===== config.mk =====
export PLATFORM = asap7
export DESIGN_NAME = pong_match_ctrl
export DESIGN_NICKNAME = d
export VERILOG_FILES = /design/src/rtl/pong_match_ctrl_pkg.sv /design/src/rtl/pong_serve_timer.sv /design/src/rtl/pong_match_ctrl.sv
export SDC_FILE = /design/constraint.sdc
export NUM_CORES = 1
export LEC_CHECK = 0
export ABC_CLOCK_PERIOD_IN_PS = 230
export BUFFER_PORTS_ARGS = -buffer_cell BUFx4_ASAP7_75t_R
export CAP_MARGIN = 0
export CORE_ASPECT_RATIO = 1.2
export CORE_UTILIZATION = 40
export CORNER = TC
export CTS_BUF_LIST = BUFx16f_ASAP7_75t_R
export DETAILED_ROUTE_END_ITERATION = 10
export PLACE_DENSITY = 0.61
export SLEW_MARGIN = 20
export SYNTH_ARGS = -nofsm -noshare
export SYNTH_HDL_FRONTEND = slang
export SYNTH_SLANG_ARGS = --single-unit

===== constraint.sdc =====
# times in ps, capacitances in fF
create_clock -name game_clk -period 230 [get_ports game_clk]
set_input_delay 69 -clock game_clk [delete_from_list [all_inputs] [get_ports game_clk]]
set_output_delay 69 -clock game_clk [all_outputs]
set_load 0.5 [all_outputs]

===== src/rtl/pong_match_ctrl_pkg.sv =====
// rtl/pong_match_ctrl_pkg.sv - shared encodings and constants for the pong match sequencer
//   state_e      : match state encodings (ST_IDLE..ST_PAUSED), also driven on the debug/HUD port
//   WIN_*        : winner codes driven on the winner port
//   PADDLE_Y_MAX : screen constant used by the sibling paddle blocks
package pong_match_ctrl_pkg;

  typedef enum logic [2:0] {
    ST_IDLE      = 3'd0,
    ST_SERVE     = 3'd1,
    ST_PLAY      = 3'd2,
    ST_POINT     = 3'd3,
    ST_GAME_OVER = 3'd4,
    ST_PAUSED    = 3'd5
  } state_e;

  localparam logic [1:0] WIN_NONE  = 2'd0;
  localparam logic [1:0] WIN_LEFT  = 2'd1;
  localparam logic [1:0] WIN_RIGHT = 2'd2;

  localparam int PADDLE_Y_MAX = 280;

endpackage


===== src/rtl/pong_serve_timer.sv =====
// rtl/pong_serve_timer.sv - loadable down-counter timing the serve countdown
//   game_clk : clock
//   rst      : synchronous active-high reset, clears the count
//   load     : load load_val (has priority over en)
//   en       : decrement by one per cycle, holding at zero
//   load_val : value loaded on load
//   done     : count is zero
module pong_serve_timer #(
  parameter int W = 7
) (
  input  logic         game_clk,
  input  logic         rst,
  input  logic         load,
  input  logic         en,
  input  logic [W-1:0] load_val,
  output logic         done
);

  logic [W-1:0] count_q;

  always_ff @(posedge game_clk) begin
    if (rst) begin
      count_q <= '0;
    end else if (load) begin
      count_q <= load_val;
    end else if (en && (count_q != '0)) begin
      count_q <= count_q - 1'b1;
    end
  end

  assign done = (count_q == '0);

endmodule


===== src/rtl/pong_match_ctrl.sv =====
// rtl/pong_match_ctrl.sv - pong match sequencer: serve countdown, scoring, game over
//   Optional feature macro: PONG_PAUSE_EN (adds the pause port and the PAUSED state)
//   game_clk    : game tick clock
//   rst         : synchronous active-high reset
//   start       : level, begins a match from IDLE or GAME_OVER
//   miss_left   : ball passed left edge, right player scores
//   miss_right  : ball passed right edge, left player scores
//   pause       : pause toggle strobe (PONG_PAUSE_EN only)
//   objs_rst    : registered reset to paddles and ball
//   play_en     : registered ball motion enable
//   score_left  : left score
//   score_right : right score
//   winner      : 0 none, 1 left, 2 right
//   state       : current state encoding
module pong_match_ctrl
  import pong_match_ctrl_pkg::*;
#(
  parameter int WIN_SCORE   = 5,
  parameter int SERVE_TICKS = 120,
  parameter int SCORE_W     = 4
) (
  input  logic               game_clk,
  input  logic               rst,
  input  logic               start,
  input  logic               miss_left,
  input  logic               miss_right,
`ifdef PONG_PAUSE_EN
  input  logic               pause,
`endif
  output logic               objs_rst,
  output logic               play_en,
  output logic [SCORE_W-1:0] score_left,
  output logic [SCORE_W-1:0] score_right,
  output logic [1:0]         winner,
  output logic [2:0]         state
);

  localparam int CNT_W = (SERVE_TICKS > 1) ? $clog2(SERVE_TICKS) : 1;
  localparam logic [CNT_W-1:0]   SERVE_LOAD = CNT_W'(SERVE_TICKS - 1);
  localparam logic [SCORE_W-1:0] WIN_S      = SCORE_W'(WIN_SCORE);

  state_e             state_q, state_d;
  logic [SCORE_W-1:0] score_left_q, score_left_d;
  logic [SCORE_W-1:0] score_right_q, score_right_d;
  logic [1:0]         winner_q, winner_d;
  logic               objs_rst_q, objs_rst_d;
  logic               play_en_q, play_en_d;
  logic               timer_load;
  logic               timer_done;

  // Loading on every entry to SERVE and counting down to zero gives a
  // dwell of exactly SERVE_TICKS cycles in SERVE.
  pong_serve_timer #(
    .W(CNT_W)
  ) u_serve_timer (
    .game_clk(game_clk),
    .rst     (rst),
    .load    (timer_load),
    .en      (state_q == ST_SERVE),
    .load_val(SERVE_LOAD),
    .done    (timer_done)
  );

  // State and match data registers
  always_ff @(posedge game_clk) begin
    if (rst) begin
      state_q       <= ST_IDLE;
      score_left_q  <= '0;
      score_right_q <= '0;
      winner_q      <= WIN_NONE;
      objs_rst_q    <= 1'b1;
      play_en_q     <= 1'b0;
    end else begin
      state_q       <= state_d;
      score_left_q  <= score_left_d;
      score_right_q <= score_right_d;
      winner_q      <= winner_d;
      objs_rst_q    <= objs_rst_d;
      play_en_q     <= play_en_d;
    end
  end

  // Next-state and score logic
  always_comb begin
    state_d       = state_q;
    score_left_d  = score_left_q;
    score_right_d = score_right_q;
    winner_d      = winner_q;
    timer_load    = 1'b0;
    case (state_q)
      ST_IDLE, ST_GAME_OVER: begin
        if (start) begin
          state_d       = ST_SERVE;
          score_left_d  = '0;
          score_right_d = '0;
          winner_d      = WIN_NONE;
          timer_load    = 1'b1;
        end
      end
      ST_SERVE: begin
        if (timer_done) begin
          state_d = ST_PLAY;
        end
      end
      ST_PLAY: begin
        // A double miss is a re-serve with no score; a miss beats a pause.
        if (miss_left && miss_right) begin
          state_d = ST_POINT;
        end else if (miss_left) begin
          score_right_d = score_right_q + 1'b1;
          state_d       = ST_POINT;
        end else if (miss_right) begin
          score_left_d = score_left_q + 1'b1;
          state_d      = ST_POINT;
`ifdef PONG_PAUSE_EN
        end else if (pause) begin
          state_d = ST_PAUSED;
`endif
        end
      end
      ST_POINT: begin
        if (score_left_q == WIN_S) begin
          state_d  = ST_GAME_OVER;
          winner_d = WIN_LEFT;
        end else if (score_right_q == WIN_S) begin
          state_d  = ST_GAME_OVER;
          winner_d = WIN_RIGHT;
        end else begin
          state_d    = ST_SERVE;
          timer_load = 1'b1;
        end
      end
`ifdef PONG_PAUSE_EN
      ST_PAUSED: begin
        if (pause) begin
          state_d = ST_PLAY;
        end
      end
`endif
      default: begin
        state_d = ST_IDLE;
      end
    endcase
  end

  // Registered outputs are decoded from the next state so they line up
  // with state on the same edge. objs_rst pulses only on SERVE entry so the
  // paddles can move during the rest of the countdown.
  always_comb begin
    objs_rst_d = (state_d == ST_IDLE) ||
                 ((state_d == ST_SERVE) && (state_q != ST_SERVE));
    play_en_d  = (state_d == ST_PLAY);
  end

  assign objs_rst    = objs_rst_q;
  assign play_en     = play_en_q;
  assign score_left  = score_left_q;
  assign score_right = score_right_q;
  assign winner      = winner_q;
  assign state       = state_q;

endmodule

## Yosys cells after proc, flatten, opt, wreduce, memory -nomap -nowiden

Index checks and enable logic that the tools add are counted.

| operators by class | value |
|---|---|
| add/sub/neg operators | 3 |
| multipliers | 0 |
| div/mod/pow operators | 0 |
| $lt $le $gt $ge | 0 |
| equal/unequal tests | 15 |
| shifts and indexed selects | 0 |
| muxes and demuxes | 26 |
| bitwise logic cells | 0 |
| reduce and logical (&&, ||, !) cells | 16 |

Operators with widths:

| cell | count |
|---|---|
| $mux W4 | 6 |
| $mux W3 | 7 |
| $pmux W4 S2 | 2 |
| $mux W7 | 2 |
| $pmux W3 S4 | 1 |
| $ne A2 B2 Y1 const B | 5 |
| $eq A3 B2 Y1 const B | 3 |
| $add A4 B1 Y4 const B | 2 |
| $eq A4 B3 Y1 const B | 2 |
| $logic_not A7 Y1 | 1 |
| $reduce_bool A7 Y1 | 1 |
| $sub A7 B1 Y7 const B | 1 |
| $eq A3 B1 Y1 const B | 2 |
| $logic_not A3 Y1 | 2 |
| $mux W2 | 3 |
| $reduce_bool A2 Y1 | 3 |
| $reduce_and A5 Y1 | 1 |
| $pmux W2 S2 | 1 |
| $reduce_and A4 Y1 | 1 |
| $reduce_or A2 Y1 | 2 |
| $eq A3 B3 Y1 const B | 1 |
| $logic_and A1 B1 Y1 | 3 |
| $mux W1 | 3 |
| $ne A3 B1 Y1 const B | 1 |
| 4 further kinds | 4 |

| storage, ports and cells | value |
|---|---|
| register bits | 22 |
| latch bits | 0 |
| memory bits (writable) | 0 |
| memory bits (read-only) | 0 |
| bits of input ports | 5 |
| memories | 0 |

## Logic depth before layout (Yosys ltp)

Gate-level depths: netlist of run 1.

| depth | value |
|---|---|
| depth after elaboration | 7 |
| gate-level depth with buffers | 7 |

## By module

From an unflattened synthesis of run 1, not the netlist that was laid out.

| second synthesis, totals | value |
|---|---|
| cell total of the unflattened synthesis | 161 |
| area total of the unflattened synthesis | 18.925 µm² |

By module, submodules not included:

| module | instances | cells each | area each (µm²) | sequential area each (µm²) |
|---|---|---|---|---|
| pong_match_ctrl | 1 | 109 | 12.728 | 4.374 |
| pong_serve_timer | 1 | 52 | 6.196 | 2.041 |

## Worst setup path after synthesis of run 1

Ideal clock, no wire load.

| timing | value |
|---|---|
| path type | reg2reg |
| start | reg state_q[2], in the netlist state[2] |
| end | reg u_serve_timer.count_q[1] |
| data arrival time | 230.4 ps |
| path slack | -20.5 ps |
| cell stages (with the launch flop) | 8 |
| cell sequence | DFFHQNx1 -> BUFx6f -> INVx6 -> OR3x1 -> OA33x2 -> BUFx6f -> OA211x2 -> NOR2x2 |

| on the way | value |
|---|---|
| cells in the longest elaborated chain, start to end | 4 |
| elaborated cells on any way between the ends | 9 |

RTL lines:

| what | line | source |
|---|---|---|
| from (decl) | pong_match_ctrl.sv:42 | `state_e state_q, state_d;` |
| from (signal assigned) | pong_match_ctrl.sv:74 | `state_q <= state_d;` |
| $eq A3 B3 Y1 or $logic_not A3 Y1 (tied branches) | pong_match_ctrl.sv:90 | `case (state_q)` |
| $reduce_or A2 Y1 | pong_match_ctrl.sv:90 |  |
| $pmux W1 S2 | pong_match_ctrl.sv:90 |  |
| $mux W7 or $reduce_bool A2 Y1 (tied branches) | n/a |  |
| to (signal assigned) | pong_serve_timer.sv:25 | `count_q <= load_val;` |
| to (signal assigned) | pong_serve_timer.sv:27 | `count_q <= count_q - 1'b1;` |
| to (decl) | pong_serve_timer.sv:19 | `logic [W-1:0] count_q;` |

Parallel ways exist; a longest one is shown, timed or not.
A chain may end at the register's enable or synchronous reset.

## Worst setup path after layout of run 1

| timing | value |
|---|---|
| start | reg state_q[1], in the netlist state[1] |
| end | reg play_en_q, in the netlist play_en |

| on the way | value |
|---|---|
| cells in the longest elaborated chain, start to end | 5 |
| elaborated cells on any way between the ends | 13 |

RTL lines:

| what | line | source |
|---|---|---|
| $mux W3 | pong_match_ctrl.sv:112 | `end else if (miss_right) begin` |
| $mux W3 | pong_match_ctrl.sv:109 | `end else if (miss_left) begin` |
| $mux W3 | pong_match_ctrl.sv:107 | `if (miss_left && miss_right) begin` |
| $pmux W3 S4 (*) | pong_match_ctrl.sv:90 |  |
| $eq A3 B2 Y1 (*) | pong_match_ctrl.sv:152 | `play_en_d = (state_d == ST_PLAY);` |
| to (signal assigned) | pong_match_ctrl.sv:79 | `play_en_q <= play_en_d;` |
| to (decl) | pong_match_ctrl.sv:47 | `logic play_en_q, play_en_d;` |

Every way passes the cells marked *; elsewhere a longest branch is shown, timed or not.

==> flow_metrics.py, run 1 <==
metrics = {
    "power": {
        "p_per_area_mw_per_mm2": 14300,
        "p_sw_frac": 0.249,
        "leakage_nw": 26.3,
        "p_seq_frac": 0.380,
        "pwr-share-clk": 0.379,
        "total_power_mw": 0.349,
        "max-vdd-ir-drop_mv": 3.80,
        "comb_power_share": 0.241,
        "power.switching_mw": 0.0870,
        "intPower_mw": 0.262,
    },
    "timing": {
        "min_period_over_period": 1.04,
        "worst_slack_ps": -9.31,
        "slew_headroom": 0.812,
        "drv_slew": 0,
        "grt_setup_unrepaired": "true",
        "hold_viol": 0,
        "finClkSkew_ps": 1.76,
        "max_slew.worst_pin.slew_ps": 60.0,
        "finalSetupViolations": 7,
        "holdWs_ps": 59.9,
        "fin_crit_ps": 239,
        "fin_tns_setup_ps": -47.5,
        "max_freq_ghz": 4.18,
    },
    "global_routing": {
        "grt_util_m3": 0.141,
        "grt_pass1_wl_um": 624,
        "grt_max_degree": 12,
        "m4_usage": 0.0228,
        "busiest_layer": "M3",
        "grt_use_m2": 0.127,
        "gr-usage-all-layers": 0.0647,
        "grt_overflow_total": 0,
        "grt_pass1_vias": 1399,
    },
    "worst_hold_path": {
        "holdPathStages": 2,
        "hold_class": "in2reg",
    },
    "clock_tree": {
        "cts_buffers": 3,
        "clock_sinks": 22,
        "holdBufCountCts": 0,
        "clock_latency_ps": 37,
        "cts_buffer_depth": 2,
        "tritoncts": "built",
        "clk_pin_slew_ps": 11,
        "root_buffer": "BUFx16f",
        "htree_levels": 1,
    },
    "detailed_routing": {
        "drt-pass1-iter-count": 3,
        "drtIter0Drc": 8,
        "wl_m2_um": 140,
        "ant_nets": 0,
        "vias": 1423,
        "detail_route.vias_per_cell": 5.93,
        "drc": 0,
        "m3WireLength_um": 202,
        "drt_wl_total_um": 381,
        "wl_per_cell_um": 1.59,
        "wl_m4_um": 27,
    },
    "setup_path": {
        "worstPathArrival_ps": 273,
        "critPathKind": "reg2reg",
        "start_kind": "flop",
        "cp_data_required_time_ps": 263,
        "worstReg2RegStart": "state[1]",
        "crit_path_max_fanout": 5,
        "end_kind": "flop",
        "critical_path.startpoint": "state[1]",
        "reg2reg_depth": 5,
        "path_cells": "BUFx3 > OR3x1 > OA33x2 > OA211x2 > AND2x4",
        "r2r_slack_ps": -9,
        "crit_slowest_cell": "DFFHQNx1",
        "setup.worst_path.end": "play_en",
        "max_stage_delay_ps": 62,
        "reg2reg_to": "play_en",
    },
    "yosys": {
        "syn_avg_cell_area_um2": 0.125,
        "synthesis.area_um2": 18.1,
        "synth_cells": 145,
        "ys_seq_elements": 22,
        "ys_warn_count": 1,
        "syn-num-nets": 150,
        "ys_types": 33,
        "ys_seq_area_frac": 0.355,
    },
    "finish": {
        "seq_area_um2": 6.43,
        "multiInputGateArea_um2": 9.62,
        "drive_gt1_frac": 0.441,
        "final_cell_mix": "25 x BUFx3, 21 x DFFHQNx1, 16 x BUFx4, 15 x INVx1, 12 x AND3x1",
        "final_common_cell": "BUFx3",
        "n_antenna_cell": 0,
        "nFillCells": 236,
        "final_nets": 195,
        "areaGrowthSynthToFinish_pct": 35.2,
        "stdcell_area_um2": 24.4,
    },
    "placed_design": {
        "placed_cell_area_um2": 22.9,
        "io_buffers": 19,
        "dp_slack_ps": -16.2,
        "post-dp-hpwl_um": 305,
        "place.gp.congestion": 0.521,
    },
    "run_status": {
        "outcome": "complete, but fails checks",
        "violations": "setup timing",
    },
    "floorplan": {
        "pin_count": 20,
        "num_rows": 26,
        "initial_utilization": 0.422,
        "die_w_um": 8.14,
        "die_height_um": 9.36,
        "core-area_um2": 42.8,
        "fp.dieArea_um2": 76.2,
    },
    "flow_run": {
        "maxCapViolCount": 0,
    },
}
==> layout make-up <==
class / instances / share of cell area
Multi-Input combinational cell: 94 / 0.394
Sequential cell: 22 / 0.263
Inverter: 21 / 0.0459
Clock buffer: 3 / 0.0394
Timing Repair Buffer: 48 / 0.196
Tap cell: 52 / 0.0621
==> worst min-delay path by stage <==
stage	end	start
2_1_floorplan	winner[0]	winner[0]
3_3_place_gp	winner[0]	winner[0]
3_5_place_dp	winner[0]	winner[0]
4_1_cts	score_right[3]	rst
5_1_grt	score_right[2]	rst
6_report	score_right[3]	rst
==> through the flow <==
stage / cells / util
2_1_floorplan: 145 / -
3_3_place_gp: 234 / 0.535
3_5_place_dp: 234 / 0.535
4_1_cts: 239 / 0.567
5_1_grt: 240 / 0.570
6_report: 240 / 0.570
==> worst max-delay path: cells and delay by family, from the launching register on <==
family                 cells  cell delay, ps
flip-flops                 1              62
AND/OR/NAND/NOR            2              53
AO/OA/AOI/OAI              2              92
buffers and inverters      1              29
==> state kept, by name, summed over array words and instances, names as in the netlist <==
register	count
play_en	1
objs_rst	1
state	3
u_serve_timer.count_q	7
score_right	4
score_left	4
winner	2
==> layer usage <==
metal  share of wire  vias to the layer above
M7                 0                        -
M6                 0                        0
M5             0.029                        0
M4             0.071                       15
M3              0.53                       60
M2              0.37                      760
M1                 -                      588
==> Yosys cell counts <==
cell	count	area share
AND2x2	3	0.015
AND2x4	1	0.0081
AND3x1	12	0.058
AND3x2	1	0.0056
AND4x1	3	0.017
AND4x2	2	0.013
AND5x1	2	0.013
AO21x1	11	0.053
AO221x1	1	0.0081
AOI21x1	11	0.071
BUFx2	2	0.0081
BUFx3	1	0.0048
BUFx4f	2	0.013
BUFx6f	2	0.016
BUFx8	1	0.0097
DFFHQNx1	22	0.35
INVx1	16	0.039
INVx2	3	0.0097
INVx6	2	0.013
NAND2x1	10	0.048
NOR2x1	4	0.019
NOR2x2	2	0.016
OA211x2	4	0.026
OA21x2	5	0.028
OA33x2	1	0.0081
OAI21x1	1	0.0065
OR2x4	1	0.0065
OR3x1	9	0.044
OR4x1	5	0.028
OR4x2	1	0.0065
OR5x2	1	0.0073
XNOR2x2	2	0.018
XOR2x2	1	0.0089
==> power groups by stage <==
stage | clock network [mW] | registers, mW | logic, mW
after global placement | 0 | 0.135 | 0.0785
final | 0.132 | 0.133 | 0.0841
after detailed placement | 0 | 0.135 | 0.0791
after global routing | 0.136 | 0.133 | 0.0875
after floorplan | 0 | 0.134 | 0.0620
after CTS | 0.133 | 0.132 | 0.0831
==> kinds of logic after synthesis <==
| kind of cell | count (synthesis) | synth area share |
|---|---|---|
| flops | 22 | 0.355 |
| buf+inv | 29 | 0.113 |
| xor+xnor | 3 | 0.0266 |
| simple gates | 57 | 0.305 |
| compound gates | 34 | 0.201 |
==> what timing repair did <==
action,4_1_cts,5_1_grt
pin swaps,1,0
resized for setup,7,3
setup endpoints to repair,5,10
setup buffers,2,1
No activity file was read; power rests on OpenSTA's default activity.
==> run 2: changes to the inputs <==
--- a/config.mk
+++ b/config.mk
@@ -7,13 +7,12 @@
 export LEC_CHECK = 0
 export ABC_CLOCK_PERIOD_IN_PS = 230
 export BUFFER_PORTS_ARGS = -buffer_cell BUFx4_ASAP7_75t_R
-export CAP_MARGIN = 0
 export CORE_ASPECT_RATIO = 1.2
 export CORE_UTILIZATION = 40
 export CORNER = TC
 export CTS_BUF_LIST = BUFx16f_ASAP7_75t_R
 export DETAILED_ROUTE_END_ITERATION = 10
-export PLACE_DENSITY = 0.61
+export PLACE_DENSITY_LB_ADDON = 0.1
 export SLEW_MARGIN = 20
 export SYNTH_ARGS = -nofsm -noshare
 export SYNTH_HDL_FRONTEND = slang
==> flow_metrics.py, run 2 (synthesis results as in run 1) <==
metrics = {
    "floorplan": {
        "pin_count": 20,
        "num_rows": 26,
        "die_height_um": 9.36,
        "core-area_um2": 42.8,
        "fp.dieArea_um2": 76.2,
        "initial_utilization": 0.422,
        "die_w_um": 8.14,
    },
    "worst_hold_path": {
        "hp-start": "rst",
        "hold_class": "in2reg",
        "holdPathStages": 2,
    },
    "timing": {
        "fin_crit_ps": 233,
        "max_slew.worst_pin.slew_ps": 60.1,
        "finalSetupViolations": 5,
        "holdWs_ps": 55.1,
        "slew_headroom": 0.812,
        "grt_setup_unrepaired": "true",
        "hold_viol": 0,
        "drv_slew": 0,
        "finClkSkew_ps": 1.56,
        "min_period_over_period": 1.01,
        "max_freq_ghz": 4.29,
        "worst_slack_ps": -3.20,
    },
    "run_status": {
        "outcome": "complete, but fails checks",
        "violations": "setup timing",
    },
    "finish": {
        "areaGrowthSynthToFinish_pct": 31.0,
        "largest_register": "u_serve_timer.count_q",
        "stdcell_area_um2": 23.7,
        "drive_gt1_frac": 0.414,
        "largest_reg_flops": 7,
        "seq_area_um2": 6.42,
        "final_cell_mix": "22 x DFFHQNx1, 19 x BUFx4, 19 x BUFx3, 15 x INVx1, 12 x AND3x1",
        "multiInputGateArea_um2": 9.62,
        "final_util": 0.553,
        "final_nets": 188,
        "nFillCells": 249,
        "n_antenna_cell": 0,
        "final_common_cell": "DFFHQNx1",
    },
    "placed_design": {
        "placed_cell_area_um2": 22.6,
        "io_buffers": 19,
        "place.gp.congestion": 0.513,
        "post-dp-hpwl_um": 279,
    },
    "power": {
        "p_per_area_mw_per_mm2": 14500,
        "max-vdd-ir-drop_mv": 3.92,
        "total_power_mw": 0.345,
        "leakage_nw": 24.7,
    },
    "detailed_routing": {
        "m3WireLength_um": 182,
        "detail_route.vias_per_cell": 5.97,
        "wl_per_cell_um": 1.49,
        "drc": 0,
        "vias": 1390,
        "drt_wl_total_um": 348,
        "wl_m2_um": 131,
        "ant_nets": 0,
        "drtIter0Drc": 23,
        "drt-pass1-iter-count": 3,
        "wl_m4_um": 23,
    },
    "clock_tree": {
        "root_buffer": "BUFx16f",
        "clock_latency_ps": 36,
        "clock_sinks": 22,
        "clk_pin_slew_ps": 10,
        "cts_buffer_depth": 2,
        "cts_buffers": 3,
        "htree_levels": 1,
        "tritoncts": "built",
    },
    "flow_run": {
        "maxCapViolCount": 0,
    },
    "setup_path": {
        "critical_path.startpoint": "state[2]",
        "reg2reg_depth": 6,
        "worstPathArrival_ps": 256,
        "end_kind": "flop",
        "cp_data_required_time_ps": 253,
        "critPathKind": "reg2reg",
        "crit_path_max_fanout": 5,
        "worstReg2RegStart": "state[2]",
        "start_kind": "flop",
    },
    "global_routing": {
        "grt_pass1_wl_um": 577,
        "grt_pass1_vias": 1344,
        "grt_max_degree": 13,
        "gr-usage-all-layers": 0.0592,
        "grt_overflow_total": 0,
    },
}
-- run 2: cell types whose count changed in the layout (fill, tap and decap cells not counted) --
cell / previous run / this run
BUFx6f: 5 / 3
BUFx3: 25 / 19
DFFHQNx1: 21 / 22
BUFx4: 16 / 19
DFFHQNx2: 1 / 0
BUFx4f: 2 / 0
INVx2: 4 / 3
INVx3: 0 / 1
-- run 2: layer usage --
metal | share of wire | GRT usage | vias up
M6 | 0 | 0 | 0
M3 | 0.52 | 0.125 | 56
M4 | 0.066 | 0.0190 | 13
M1 | - | - | 574
M2 | 0.38 | 0.121 | 747
M5 | 0.029 | 0.0220 | 0
M7 | 0 | 0 | -
-- run 2: worst max-delay path: stages, from the launching register on --
cell and delay [ps]:
DFFHQNx1 57, BUFx6f 23, INVx6 8, OR3x1 30
OA33x2 45, OA211x2 44, NOR2x1 12
-- run 2: stage by stage --
| step | setup WS (ps) | std cells | setup TNS [ps] |
|---|---|---|---|
| floorplan | -17.8 | 145 | -62.3 |
| global placement | -14.5 | 229 | -70.6 |
| detailed placement | -17.2 | 229 | -76.5 |
| CTS | -1.99 | 233 | -5.26 |
| global route | -8.53 | 233 | -40.5 |
| finish | -3.20 | 233 | -10.7 |
-- run 2: layout make-up --
| class | count | area share |
|---|---|---|
| Multi-Input combinational cell | 94 | 0.406 |
| Inverter | 21 | 0.0480 |
| Timing Repair Buffer | 41 | 0.170 |
| Clock buffer | 3 | 0.0406 |
| Tap cell | 52 | 0.0640 |
| Sequential cell | 22 | 0.271 |
-- run 2: path summary, 6_finish.rpt --
kind	endpoint	slack (ps)
worst max-delay path	state[0]	-3
worst min-delay path	score_left[3]	55
worst max register to register	state[0]	-3
worst min register to register	winner[0]	67
-- run 2: report_power, final --
part	switching, mW	total, mW	internal [mW]	leakage, nW
Sequential	0.00463	0.130	0.126	4.88
Combinational	0.0391	0.0826	0.0435	18.2
Clock	0.0412	0.132	0.0904	1.53
-- run 2: what timing repair did --
action | 4_1_cts | 5_1_grt
gates resized for setup | 0 | 2
hold buffers | 0 | 0
endpoints found under the hold margin | 0 | 0
endpoints found under the setup margin | 3 | 10
pin swaps | 0 | 1
setup buffers | 1 | 0
==> run 3: changes to the inputs <==
--- a/config.mk
+++ b/config.mk
@@ -8,7 +8,7 @@
 export ABC_CLOCK_PERIOD_IN_PS = 230
 export BUFFER_PORTS_ARGS = -buffer_cell BUFx4_ASAP7_75t_R
 export CORE_ASPECT_RATIO = 1.2
-export CORE_UTILIZATION = 40
+export CORE_UTILIZATION = 51
 export CORNER = TC
 export CTS_BUF_LIST = BUFx16f_ASAP7_75t_R
 export DETAILED_ROUTE_END_ITERATION = 10
==> flow_metrics.py, run 3 (synthesis results as in run 1) <==
metrics = {
    "clock_tree": {
        "clk_pin_slew_ps": 11,
        "root_buffer": "BUFx16f",
        "tritoncts": "built",
        "cts_buffer_depth": 2,
        "clock_latency_ps": 36,
        "cts_buffers": 3,
        "htree_levels": 1,
        "holdBufCountCts": 0,
        "clock_sinks": 22,
    },
    "floorplan": {
        "core-area_um2": 33.5,
        "initial_utilization": 0.539,
        "fp.dieArea_um2": 63.4,
        "die_height_um": 8.52,
        "num_rows": 23,
        "pin_count": 20,
        "die_w_um": 7.44,
    },
    "setup_path": {
        "max_stage_delay_ps": 57,
        "start_kind": "flop",
        "critPathKind": "reg2reg",
        "cpLargestDelayFamily": "compound AO/OA/AOI/OAI gates",
        "path_cells": "BUFx6f > INVx6 > OR3x1 > OA33x2 > OA211x2 > AND2x4",
        "path_buf_inv": 2,
        "crit_slowest_cell": "DFFHQNx1",
        "end_kind": "flop",
        "cp_data_required_time_ps": 263,
        "crit_path_max_fanout": 5,
        "worstPathArrival_ps": 269,
    },
    "detailed_routing": {
        "ant_nets": 0,
        "wl_m4_um": 27,
        "drtIter0Drc": 17,
        "wl_m2_um": 121,
        "m3WireLength_um": 180,
        "drt-pass1-iter-count": 2,
        "drt_wl_total_um": 341,
        "wl_per_cell_um": 1.52,
        "detail_route.vias_per_cell": 6.16,
        "vias": 1386,
        "drc": 0,
    },
    "power": {
        "leakage_nw": 24.5,
        "p_per_area_mw_per_mm2": 14700,
        "max-vdd-ir-drop_mv": 11.2,
    },
    "flow_run": {
        "maxCapViolCount": 0,
    },
    "run_status": {
        "violations": "setup timing",
        "outcome": "complete, but fails checks",
    },
    "timing": {
        "max_slew.worst_pin.slew_ps": 59.6,
        "grt_setup_unrepaired": "true",
        "finalSetupViolations": 5,
        "holdWs_ps": 56.3,
        "slew_headroom": 0.814,
        "worst_slack_ps": -6.09,
        "hold_viol": 0,
        "finClkSkew_ps": 1.51,
        "max_freq_ghz": 4.24,
        "min_period_over_period": 1.03,
        "fin_crit_ps": 236,
        "drv_slew": 0,
    },
    "finish": {
        "largest_reg_flops": 7,
        "layout.cells.non_filler": 225,
        "final_common_cell": "DFFHQNx1",
        "final_nets": 185,
        "nFillCells": 173,
        "drive_gt1_frac": 0.413,
        "n_antenna_cell": 0,
        "largest_register": "u_serve_timer.count_q",
        "final_cell_mix": "21 x DFFHQNx1, 19 x BUFx4, 16 x INVx1, 15 x BUFx3, 12 x AND3x1",
        "areaGrowthSynthToFinish_pct": 30.1,
    },
    "global_routing": {
        "grt_pass1_vias": 1337,
        "busiest_layer": "M3",
        "grt_max_degree": 13,
        "grt_overflow_total": 0,
        "m4_usage": 0.0196,
        "grt_use_m2": 0.138,
        "grt_util_m3": 0.149,
        "grt_pass1_wl_um": 571,
        "gr-usage-all-layers": 0.0675,
    },
    "placed_design": {
        "dp_cells": 219,
        "post-dp-hpwl_um": 261,
        "place.gp.congestion": 0.503,
        "io_buffers": 19,
    },
    "worst_hold_path": {
        "hold_class": "in2reg",
    },
}
[run 3: cell count changes in the layout (fill, tap and decap cells not counted), sizes merged]
| cell | previous run | this run |
|---|---|---|
| BUF | 44 | 41 |
| INV | 21 | 22 |
[run 3: layout make-up]
class	count	area, um^2	share of cell area
Multi-Input combinational cell	94	9.80	0.417
Sequential cell	22	6.43	0.273
Timing Repair Buffer	38	3.81	0.162
Tap cell	46	1.34	0.0570
Inverter	21	1.12	0.0477
Clock buffer	3	0.962	0.0409
Clock inverter	1	0.0583	0.00248
[run 3: worst paths after layout]
path,endpoint,slack (ps),from,depth (start not counted)
worst min-delay path,score_left[3],56,rst,2
worst min register to register,winner[0],67,winner[0],2
worst max-delay path,play_en,-6,state[2],6
worst max register to register,play_en,-6,state[2],6
[run 3: stage by stage]
stage | setup WS [ps] | utilization | power, mW | setup TNS (ps) | instance area [um^2]
after floorplan | -17.8 | - | 0.196 | -62.3 | 18.1
after global placement | -14.0 | 0.655 | 0.210 | -73.0 | 22.0
after detailed placement | -17.9 | 0.655 | 0.211 | -92.0 | 22.0
after CTS | -3.46 | 0.696 | 0.345 | -8.89 | 23.3
after global routing | -8.27 | 0.701 | 0.353 | -42.5 | 23.5
final | -6.09 | 0.701 | 0.345 | -28.6 | 23.5
[run 3: timing repair]
item,in CTS,in global routing
pin swaps,0,3
resized for setup,2,3
endpoints found under the setup margin,5,7
endpoints found under the hold margin,0,0
setup buffers,1,1
[run 3: worst register-to-register path, stage by stage (launching register included)]
cell,delay (ps)
DFFHQNx1,57
BUFx6f,24
INVx6,8
OR3x1,30
OA33x2,47
OA211x2,46
AND2x4,21
[run 3: power by group]
group | total [mW] | switching, mW | internal [mW]
Clock | 0.135 | 0.0432 | 0.0915
Combinational | 0.0766 | 0.0361 | 0.0405
Sequential | 0.134 | 0.00766 | 0.126
[run 3: metal layers]
layer | vias to the layer above | part of all wire
M1 | 569 | -
M2 | 717 | 0.35
M3 | 81 | 0.53
M4 | 19 | 0.079
M5 | 0 | 0.032
M6 | 0 | 0
M7 | - | 0
